--- src/rtl/pic_pkg.sv ---
// Shared PIC definitions: program counter width and return-stack depth.
// Used by pc_stack defaults and by the PIC top level.
package pic_pkg;

    localparam int PC_W        = 9;
    localparam int STACK_DEPTH = 2;

endpackage

--- src/rtl/stack_ptr.sv ---
// Return-stack pointer: modular write pointer plus saturating occupancy.
// Ports: clk_i, rst_i, push_i, pop_i -> wp_o (next write slot),
//        top_o (current top slot), count_o, empty_o, full_o.
module stack_ptr
    import pic_pkg::*;
#(
    parameter int DEPTH = STACK_DEPTH,
    localparam int PW   = $clog2(DEPTH),
    localparam int CW   = $clog2(DEPTH + 1)
) (
    input  logic          clk_i,
    input  logic          rst_i,
    input  logic          push_i,
    input  logic          pop_i,
    output logic [PW-1:0] wp_o,
    output logic [PW-1:0] top_o,
    output logic [CW-1:0] count_o,
    output logic          empty_o,
    output logic          full_o
);

    logic [PW-1:0] wp_q, wp_d;
    logic [CW-1:0] count_q, count_d;
    logic [PW-1:0] wp_inc, wp_dec;

    // Explicit wrap so non-power-of-two depths stay modular.
    assign wp_inc = (wp_q == PW'(DEPTH - 1)) ? '0 : wp_q + 1'b1;
    assign wp_dec = (wp_q == '0) ? PW'(DEPTH - 1) : wp_q - 1'b1;

    assign empty_o = (count_q == '0);
    assign full_o  = (count_q == CW'(DEPTH));
    assign wp_o    = wp_q;
    assign top_o   = wp_dec;
    assign count_o = count_q;

    always_comb begin
        wp_d    = wp_q;
        count_d = count_q;
        if (push_i && !pop_i) begin
            wp_d = wp_inc;
            if (!full_o) begin
                count_d = count_q + 1'b1;
            end
        end else if (pop_i && !push_i) begin
            // Underflow still rewinds wp so stale data wraps onto the bus.
            wp_d = wp_dec;
            if (!empty_o) begin
                count_d = count_q - 1'b1;
            end
        end
    end

    always_ff @(posedge clk_i or posedge rst_i) begin
        if (rst_i) begin
            wp_q    <= '0;
            count_q <= '0;
        end else begin
            wp_q    <= wp_d;
            count_q <= count_d;
        end
    end

endmodule

--- src/rtl/pc_stack.sv ---
// PIC hardware return-address stack: circular storage, top read, error flags.
// Ports: clk, rst, push, pop, push_data, clr_flags -> stack_bus, count,
//        empty, full, ovf (push while full), unf (pop while empty).
module pc_stack
    import pic_pkg::*;
#(
    parameter int DEPTH = STACK_DEPTH,
    parameter int PC_W  = pic_pkg::PC_W,
    localparam int PW   = $clog2(DEPTH),
    localparam int CW   = $clog2(DEPTH + 1)
) (
    input  logic            clk,
    input  logic            rst,
    input  logic            push,
    input  logic            pop,
    input  logic [PC_W-1:0] push_data,
    input  logic            clr_flags,
    output logic [PC_W-1:0] stack_bus,
    output logic [CW-1:0]   count,
    output logic            empty,
    output logic            full,
    output logic            ovf,
    output logic            unf
);

    logic [PC_W-1:0] mem_q [DEPTH];
    logic [PW-1:0]   wp;
    logic [PW-1:0]   top;
    logic            ovf_q, ovf_d;
    logic            unf_q, unf_d;
    logic            ovf_set, unf_set;

    stack_ptr #(
        .DEPTH (DEPTH)
    ) u_ptr (
        .clk_i   (clk),
        .rst_i   (rst),
        .push_i  (push),
        .pop_i   (pop),
        .wp_o    (wp),
        .top_o   (top),
        .count_o (count),
        .empty_o (empty),
        .full_o  (full)
    );

    // Combinational top read so the PC mux can use it during the pop cycle.
    assign stack_bus = mem_q[top];

    always_ff @(posedge clk or posedge rst) begin
        if (rst) begin
            for (int i = 0; i < DEPTH; i++) begin
                mem_q[i] <= '0;
            end
        end else if (push && pop) begin
            // Simultaneous call/return replaces the top in place.
            mem_q[top] <= push_data;
        end else if (push) begin
            mem_q[wp] <= push_data;
        end
    end

    assign ovf_set = push && !pop && full;
    assign unf_set = pop && !push && empty;

    // Set wins over a coincident clear.
    always_comb begin
        ovf_d = (ovf_q && !clr_flags) || ovf_set;
        unf_d = (unf_q && !clr_flags) || unf_set;
    end

    always_ff @(posedge clk or posedge rst) begin
        if (rst) begin
            ovf_q <= 1'b0;
            unf_q <= 1'b0;
        end else begin
            ovf_q <= ovf_d;
            unf_q <= unf_d;
        end
    end

    assign ovf = ovf_q;
    assign unf = unf_q;

endmodule

--- config.mk ---
export PLATFORM = ihp-sg13g2
export DESIGN_NAME = pc_stack
export DESIGN_NICKNAME = d
export VERILOG_FILES = /design/src/rtl/pic_pkg.sv /design/src/rtl/stack_ptr.sv /design/src/rtl/pc_stack.sv
export SDC_FILE = /design/constraint.sdc
export NUM_CORES = 1
export LEC_CHECK = 0
export CAP_MARGIN = 20
export CORE_MARGIN = 25
export CORE_UTILIZATION = 42
export DETAILED_ROUTE_END_ITERATION = 12
export DONT_BUFFER_PORTS = 1
export HOLD_SLACK_MARGIN = 0.08
export SLEW_MARGIN = 25
export SYNTH_ARGS = -nofsm -noshare
export SYNTH_HDL_FRONTEND = slang
export SYNTH_SLANG_ARGS = --single-unit
--- constraint.sdc ---
create_clock -name clk -period 1.14 [get_ports clk]
set_clock_uncertainty 0.2 [all_clocks]
set_input_delay 0.171 -clock clk [delete_from_list [all_inputs] [get_ports clk]]
set_output_delay 0.171 -clock clk [all_outputs]
set_load 0.02 [all_outputs]
==> flow_summary.yaml, run 1 <==
outcome:
  status: "complete, but fails checks"
  violations: "hold timing"
worst_setup_path:
  reg2reg_from: "u_ptr.wp_o"
  critPathCaptureType: "output pin"
  crit_type: "reg -> out"
  crit_required_ps: 770
  crit_fanout: 6
  r2r_cells: 4
  crit_arrival_ps: 730
  reg2reg_slack_ps: 90
  start_kind: "flop"
  rr_endpoint: "mem_q[12]"
synth:
  ys_seq_elements: 23
  synth_top_cell_area_share: 0.5903
  synth_area_leaders: "dfrbpq_1 59%, mux2_1 26%, buf_8 2.5%"
  yosys_most_used_dff: "dfrbpq_1"
  synth_area_sq_mm: 0.001909
  yosys_warnings: 1
  synth.top_cells.by_count: "27 x mux2_1, 23 x dfrbpq_1, 3 x inv_1, 3 x nor2_1"
  syn_avg_cell_area_sq_um: 24.47
  synthCells: 78
  synth_largest_area_cell: "dfrbpq_1"
  syn-num-nets: 92
  yosysMostFrequentCell: "mux2_1"
  seq_area_frac_synth: 0.5903
  ys_types: 17
sta:
  fmax_mhz: 911.9
  fin_crit_ps: 1097
  slew_headroom: 0.9381
  rsz0062_at_grt: "true"
  fin_hold_ws_ps: -120.2
  drv_slew: 0
  timing.final.crit_share: 0.9619
  setup_violations: 0
  hold_viol: 4
  tightest_slew_ps: 155.2
  drv_fanout: 0
hold_path:
  worstHoldStart: "pop"
  hold_class: "in -> reg"
  whs_path_depth: 2
  whs_endpoint: "u_ptr.count_o[0]"
clock_tree:
  clk_pin_slew_ps: 70
  clock_latency_ps: 200
  cts-root-buf: "buf_2"
  clockBufferDepth: 2
  cts.sinks: 23
  cts_buffers: 5
  cts_tree: "built"
  holdBufCountCts: 12
  cts-htree-levels: 2
floorplan:
  std_cell_rows: 17
  die_area_sq_mm: 0.01379
  die_w_um: 117.4
  core_sq_mm: 0.004287
  ioPinCount: 29
  die_y_um: 117.4
  floorplan.initialDensity: 0.4452
  tapCellCount: 0
global_route:
  grt_first_pass_wirelength_um: 5133
  globalRouteTotalUtil: 0.03462
  overflow: 0
  grt_pass1_vias: 716
  grt_max_degree: 9
  antenna_found_initial: 0
placed_design:
  dp.cells: 88
  port_buffers: 0
  dp_hpwl_um: 2605
  gp_congestion: 0.5070
drt:
  wl_per_cell_um: 30.88
  dr.pass1.iters: 4
  drtIter0Drc: 29
  drc_errors: 0
  viasPerCell: 6.084
  drt_wl_total_um: 3304
  ant_nets: 0
  vias: 651
flow_run:
  maxCapViolCount: 0
pwr:
  p_leak_nw: 140.5
  vdd_ir_drop_max_uv: 6084
  p_per_area_mw_per_mm2: 1290
final_layout:
  final_nets: 122
  area_growth_pct: 18.44
  fillers: 240
  layout-drive-gt1-share: 0.2336
  diodes: 0
  layoutNonFillerInstCount: 107
-- where the power goes --
part / total [mW] / internal, mW / switching (mW)
clock: 0.254 / 0.0905 / 0.164
sequential: 1.69 / 1.57 / 0.128
combinational: 0.969 / 0.567 / 0.402
total: 2.92 / 2.22 / 0.694
-- worst max path at each step --
stage	cells past startpoint	slack, ps	end	startpoint
after global placement	4	80	mem_q[8]	u_ptr.wp_o
after global routing	2	-8	stack_bus[0]	u_ptr.wp_o
after CTS	2	7	stack_bus[0]	u_ptr.wp_o
after detailed placement	4	40	mem_q[2]	u_ptr.wp_o
after floorplan	5	90	mem_q[0]	u_ptr.wp_o
final	2	40	stack_bus[3]	u_ptr.wp_o
-- through the flow --
stage               area [sq um]  utilization  setup TNS, ps  power, mW  setup slack (ps)
CTS                         2223       0.5184              0      2.892             7.389
global placement            1943       0.4532              0      2.531             79.13
floorplan                   1909            -              0      2.429             93.95
finish                      2261       0.5273              0      2.917             43.41
detailed placement          1943       0.4532              0      2.548             40.31
global route                2261       0.5273         -32.69      3.060            -8.204
-- sequential cells by signal, indices dropped and copies added (netlist names) --
| signal | cells |
|---|---|
| mem_q | 18 |
| ovf | 1 |
| u_ptr.count_o | 2 |
| u_ptr.wp_o | 1 |
| unf | 1 |
-- critical path, stage by stage (launching register included) --
cell and delay [ps]:
dfrbpq_2 230, buf_8 90, mux2_2 210
-- area by class of cell --
class	count	area, sq um	share of cell area
flip-flops and latches	23	1130	0.5000
clock inverters	1	5.443	0.002408
inverters	3	16.33	0.007223
repair buffers	27	348.4	0.1541
clock buffers	5	45.36	0.02006
multi-input cells	48	714.9	0.3162
-- layer usage --
metal	global-route usage	up-vias	routed length [um]
Metal4	0	0	10
Metal3	0.05521	2	1517
Metal1	-	346	-
Metal5	0	-	0
Metal2	0.08687	303	1775
-- cells by family (layout without fill, tap and decap cells) --
kind of cell,count (synthesis),count (layout),share of synthesized area
flops,23,23,0.5903
mux,27,27,0.2567
compound gates,5,5,0.02470
simple gates,14,14,0.06749
xor+xnor,2,2,0.01521
buf+inv,7,36,0.04563
-- layout by cell type (no fill, tap or decap) --
| cell | netlist | final |
|---|---|---|
| buf_8 | 2 | 2 |
| nand2_1 | 2 | 2 |
| o21ai_1 | 2 | 2 |
| nor2_1 | 3 | 3 |
| buf_2 | 1 | 11 |
| dlygate4sd3_1 | 0 | 12 |
| inv_1 | 3 | 4 |
| dfrbpq_1 | 23 | 21 |
| nor2b_2 | 0 | 1 |
| nor3_1 | 2 | 2 |
| mux2_2 | 0 | 9 |
| nand2b_1 | 2 | 2 |
| xnor2_1 | 2 | 2 |
| and3_1 | 1 | 1 |
| a21oi_1 | 2 | 2 |
| nand3b_1 | 2 | 2 |
| dfrbpq_2 | 0 | 2 |
| nor2b_1 | 2 | 1 |
| mux2_1 | 27 | 18 |
| buf_1 | 0 | 7 |
| a22oi_1 | 1 | 1 |
-- repair_timing --
item	4_1_cts	5_1_grt
endpoints found under the hold margin	26	5
setup buffers	0	1
pin swaps	0	1
cloned	0	0
setup endpoints to repair	10	24
resized for setup	15	6
Power figures use the tool's default switching activity.
==> run 2: changes to the inputs <==
- clock period: 1.14 -> 1.35 ns (I/O delays scaled with it)
==> flow_summary.yaml, run 2 (synthesis results as in run 1) <==
sta:
  hold_viol: 0
  drv_slew: 0
  tns_ps: 0
  timing.final.crit_share: 0.9390
  fin_crit_ps: 1268
  rsz0062_at_grt: "false"
  setup_violations: 0
  slew_headroom: 0.9129
  tightest_slew_ps: 218.5
  fmax_mhz: 788.8
  drv_fanout: 0
clock_tree:
  cts.sinks: 23
  clk_pin_slew_ps: 60
  cts_tree: "built"
  clock_latency_ps: 200
  clockBufferDepth: 2
  cts-root-buf: "buf_2"
  cts_buffers: 5
  cts-htree-levels: 2
worst_setup_path:
  crit_type: "reg -> out"
  crit_arrival_ps: 870
  start_kind: "flop"
  reg2reg_slack_ps: 110
  rr_endpoint: "unf"
  critPathCaptureType: "output pin"
  reg2reg_from: "u_ptr.count_o[1]"
  crit_fanout: 6
  crit_required_ps: 950
  r2r_cells: 4
global_route:
  grt_max_degree: 9
  antenna_found_initial: 0
  grt_first_pass_wirelength_um: 4953
  grt_pass1_vias: 707
  overflow: 0
  globalRouteTotalUtil: 0.03447
floorplan:
  die_w_um: 117.4
  ioPinCount: 29
  std_cell_rows: 17
  die_area_sq_mm: 0.01379
  floorplan.initialDensity: 0.4452
  tapCellCount: 0
  die_y_um: 117.4
  core_sq_mm: 0.004287
pwr:
  sw_frac_of_total: 0.2424
  vdd_ir_drop_max_uv: 5598
  power_frac_comb: 0.302
  seqPwrFrac: 0.608
  p_sw_mw: 0.5753
  p_per_area_mw_per_mm2: 1067
  clockPowerShare: 0.090
  p_leak_nw: 146.1
  p_int_mw: 1.798
drt:
  drt_wl_total_um: 3301
  drtIter0Drc: 45
  vias: 633
  viasPerCell: 6.029
  wl_per_cell_um: 31.44
  dr.pass1.iters: 4
  drc_errors: 0
  ant_nets: 0
final_layout:
  fillers: 226
  diodes: 0
  layout_common_cells: "27 x mux2_1, 23 x dfrbpq_1, 16 x dlygate4sd3_1"
  final_common_cell: "mux2_1"
  largest_register_ff_count: 18
  final_nets: 120
  regMostFlops: "mem_q"
  final_area_sq_mm: 0.002224
  layout-drive-gt1-share: 0.06667
  area_growth_pct: 16.54
hold_path:
  hold_class: "reg -> reg"
  whs_path_depth: 1
  whs_endpoint: "mem_q[2]"
  worstHoldStart: "mem_q[2]"
placed_design:
  gp_congestion: 0.5001
  place_area_sq_mm: 0.001912
  dp_hpwl_um: 2478
  port_buffers: 0
outcome:
  status: "finished clean"
flow_run:
  maxCapViolCount: 0
run 2: cell types whose count changed in the layout (fill, tap and decap cells not counted):
cell           change
nor2b_1            +1
mux2_1             +9
buf_4              +1
mux2_2             -9
buf_2              -5
dlygate4sd3_1      +4
nor2b_2            -1
buf_8              -2
dfrbpq_2           -2
dfrbpq_1           +2
run 2: routing by layer:
metal	wire length [um]	track usage	vias up
Metal5	0	0	-
Metal4	19	0	0
Metal3	1542	0.05702	6
Metal2	1738	0.08384	285
Metal1	-	-	342
run 2: through the flow:
stage	hold WS [ps]	setup WS [ps]	cells	total power, mW	util
after global placement	79.79	148.2	84	2.130	0.4460
after global routing	140.5	3.160	105	2.491	0.5188
final	127.0	82.31	105	2.374	0.5188
after detailed placement	89.64	137.5	84	2.142	0.4460
after floorplan	83.73	303.9	78	2.052	-
after CTS	128.8	48.76	105	2.408	0.5188
run 2: what timing repair did:
action,4_1_cts,5_1_grt
setup endpoints to repair,6,0
setup buffers,0,0
endpoints found under the hold margin,25,0
resized for setup,2,0
hold buffers,16,0
run 2: worst max-delay path: stages, from the launching register on:
cell and delay [ps]:
dfrbpq_1 270, buf_4 170, mux2_1 230
run 2: how the worst max path moves through the flow:
stage / startpoint / end / depth (start not counted)
final: u_ptr.wp_o / stack_bus[8] / 2
after global routing: u_ptr.wp_o / stack_bus[8] / 2
after global placement: u_ptr.wp_o / stack_bus[1] / 3
after floorplan: u_ptr.wp_o / mem_q[0] / 5
after detailed placement: u_ptr.wp_o / stack_bus[1] / 3
after CTS: u_ptr.wp_o / stack_bus[1] / 2
run 2: final cells by class:
cell class	instances	area, sq um	share of cell area
Sequential cell	23	1127	0.5065
Multi-Input combinational cell	48	694.9	0.3124
Timing Repair Buffer	25	335.7	0.1509
Clock buffer	5	45.36	0.02039
Inverter	3	16.33	0.007341
Clock inverter	1	5.443	0.002447
run 2: power groups by stage:
stage               Sequential [mW]  Clock (mW)  Combinational, mW
floorplan                      1.41           0              0.639
global placement               1.45           0              0.683
detailed placement             1.45           0              0.692
CTS                            1.45       0.224              0.737
global route                   1.47       0.246              0.779
finish                         1.44       0.215              0.716
==> run 3: changes to the inputs <==
- CORE_MARGIN: 25 -> 30
- GPL_TIMING_DRIVEN: unset -> 0
- SYNTH_HIERARCHICAL: unset -> 1
==> flow_summary.yaml, run 3 <==
outcome:
  status: "finished clean"
final_layout:
  layoutNonFillerInstCount: 106
  diodes: 0
  fillers: 263
  layout-drive-gt1-share: 0.2547
  layout_common_cells: "22 x dfrbpq_1, 18 x mux2_1, 13 x dlygate4sd3_1"
  area_growth_pct: 17.56
  regMostFlops: "mem_q"
  final_common_cell: "dfrbpq_1"
  largest_register_ff_count: 18
  utilization: 0.5019
  final_nets: 121
synth:
  yosys_most_used_dff: "dfrbpq_1"
  yosysMostFrequentCell: "dfrbpq_1"
  ys_types: 19
  syn-num-nets: 95
  seq_area_frac_synth: 0.5651
  synth_largest_area_cell: "dfrbpq_1"
  synth_area_sq_mm: 0.001994
  synth_area_leaders: "dfrbpq_1 57%, mux2_1 16%, mux2_2 10%"
  synthCells: 81
  synth_top_cell_area_share: 0.5651
  ys_seq_elements: 23
  syn_avg_cell_area_sq_um: 24.62
  synth.top_cells.by_count: "23 x dfrbpq_1, 18 x mux2_1, 10 x mux2_2"
  yosys_warnings: 4
worst_setup_path:
  max_stage_delay_ps: 220
  crit_arrival_ps: 1180
  r2r_cells: 8
  crit_required_ps: 1240
  crit_fanout: 8
  reg2reg_from: "u_ptr/wp_o"
  rr_endpoint: "mem_q[10]"
  cp_slowest_cell: "dfrbpq_2"
  crit_chain: "inv_2 -> buf_16 -> buf_4 -> mux2_2 -> nor2_2 -> buf_8 -> buf_8 -> mux2_1"
  cp_common_cell: "buf_8"
  crit_type: "reg -> reg"
  start_kind: "flop"
  critPathCaptureType: "flop"
  reg2reg_slack_ps: 50
sta:
  drv_slew: 0
  timing.final.crit_share: 0.9619
  tightest_slew_ps: 246.2
  fmax_mhz: 770.1
  hold_viol: 0
  rsz0062_at_grt: "false"
  slew_headroom: 0.9018
  tns_ps: 0
  fin_crit_ps: 1299
  setup_ws_ps: 51.38
  setup_violations: 0
  drv_fanout: 0
placed_design:
  dp_hpwl_um: 2709
  gp_congestion: 0.4952
  port_buffers: 0
  dpl_worst_slack_ps: -337.8
  dp.cells: 87
floorplan:
  floorplan.initialDensity: 0.4270
  die_area_sq_mm: 0.01662
  tapCellCount: 0
  std_cell_rows: 18
  ioPinCount: 29
  die_y_um: 128.9
  core_sq_mm: 0.004670
  die_w_um: 128.9
clock_tree:
  cts-root-buf: "buf_2"
  clock_latency_ps: 190
  clockBufferDepth: 2
  cts-htree-levels: 2
  clk_pin_slew_ps: 70
  cts_tree: "built"
  cts_buffers: 5
  cts.sinks: 23
hold_path:
  whs_endpoint: "mem_q[16]"
  hold_class: "in -> reg"
  worstHoldStart: "push"
  whs_path_depth: 4
pwr:
  vdd_ir_drop_max_uv: 6094
  p_per_area_mw_per_mm2: 1088
  p_leak_nw: 162.4
  total_power_mw: 2.551
drt:
  dr.pass1.iters: 3
  drt_wl_total_um: 3566
  drc_errors: 0
  wl_per_cell_um: 33.64
  vias: 653
  viasPerCell: 6.160
  ant_nets: 0
  drt-metal2-wl_um: 1975
  wl_metal4_um: 0
  drtIter0Drc: 39
  route.metal3.wl_um: 1591
global_route:
  antenna_found_initial: 0
  grt_first_pass_wirelength_um: 5277
  globalRouteTotalUtil: 0.03118
  overflow: 0
  grt_max_degree: 9
  grt_pass1_vias: 745
flow_run:
  maxCapViolCount: 0
run 3: logic make-up (layout without fill, tap and decap cells):
family                 count (synthesis)  after routing  share of synthesized area
multiplexers                          28             28                     0.2639
flip-flops                            23             23                     0.5651
XOR/XNOR                               2              2                    0.01456
AND/OR/NAND/NOR                       15             15                    0.07279
buffers and inverters                  8             33                    0.06006
AO/OA/AOI/OAI                          5              5                    0.02364
run 3: worst max-delay path, delay by kind of cell, from the launching register on:
| family | cells | cell delay, ps |
|---|---|---|
| multiplexers | 2 | 320 |
| flip-flops | 1 | 220 |
| buffers and inverters | 5 | 390 |
| AND/OR/NAND/NOR | 1 | 70 |
run 3: repair_timing:
item | 4_1_cts | 5_1_grt
setup buffers | 0 | 0
setup endpoints to repair | 25 | 23
hold buffers | 13 | 0
gates resized for setup | 9 | 1
hold endpoints to repair | 26 | 0
run 3: metal layers:
metal	global-route usage	vias up	part of all wire
Metal3	0.05296	0	0.45
Metal5	0	-	0
Metal1	-	347	-
Metal2	0.07408	306	0.55
Metal4	0	0	0
run 3: through the flow:
step / hold WS [ps] / area, sq um
floorplan: 69.75 / 1994
global placement: 77.49 / 1994
detailed placement: 83.96 / 2038
CTS: 96.63 / 2342
global route: 91.01 / 2344
finish: 97.97 / 2344
run 3: power breakdown:
part           switching [mW]  internal (mW)  total [mW]
clock network           0.138         0.0763       0.214
logic                   0.366          0.534       0.899
registers               0.118           1.32        1.44
total                   0.621           1.93        2.55
run 3: area by class of cell:
| type | count | area, sq um | share of cell area |
|---|---|---|---|
| Buffer | 3 | 92.53 | 0.03947 |
| Clock buffer | 5 | 45.36 | 0.01935 |
| Clock inverter | 1 | 5.443 | 0.002322 |
| Inverter | 5 | 29.03 | 0.01238 |
| Multi-Input combinational cell | 50 | 747.5 | 0.3189 |
| Sequential cell | 23 | 1129 | 0.4814 |
| Timing Repair Buffer | 19 | 295.7 | 0.1262 |
run 3: how the worst max path moves through the flow:
stage / startpoint / end / slack [ps]
after detailed placement: u_ptr/wp_o / mem_q[10] / -340
after floorplan: u_ptr/wp_o / mem_q[10] / 240
after global routing: u_ptr/wp_o / stack_bus[7] / 4
final: u_ptr/wp_o / mem_q[10] / 50
after global placement: u_ptr/wp_o / mem_q[10] / 200
after CTS: u_ptr/wp_o / mem_q[10] / 4
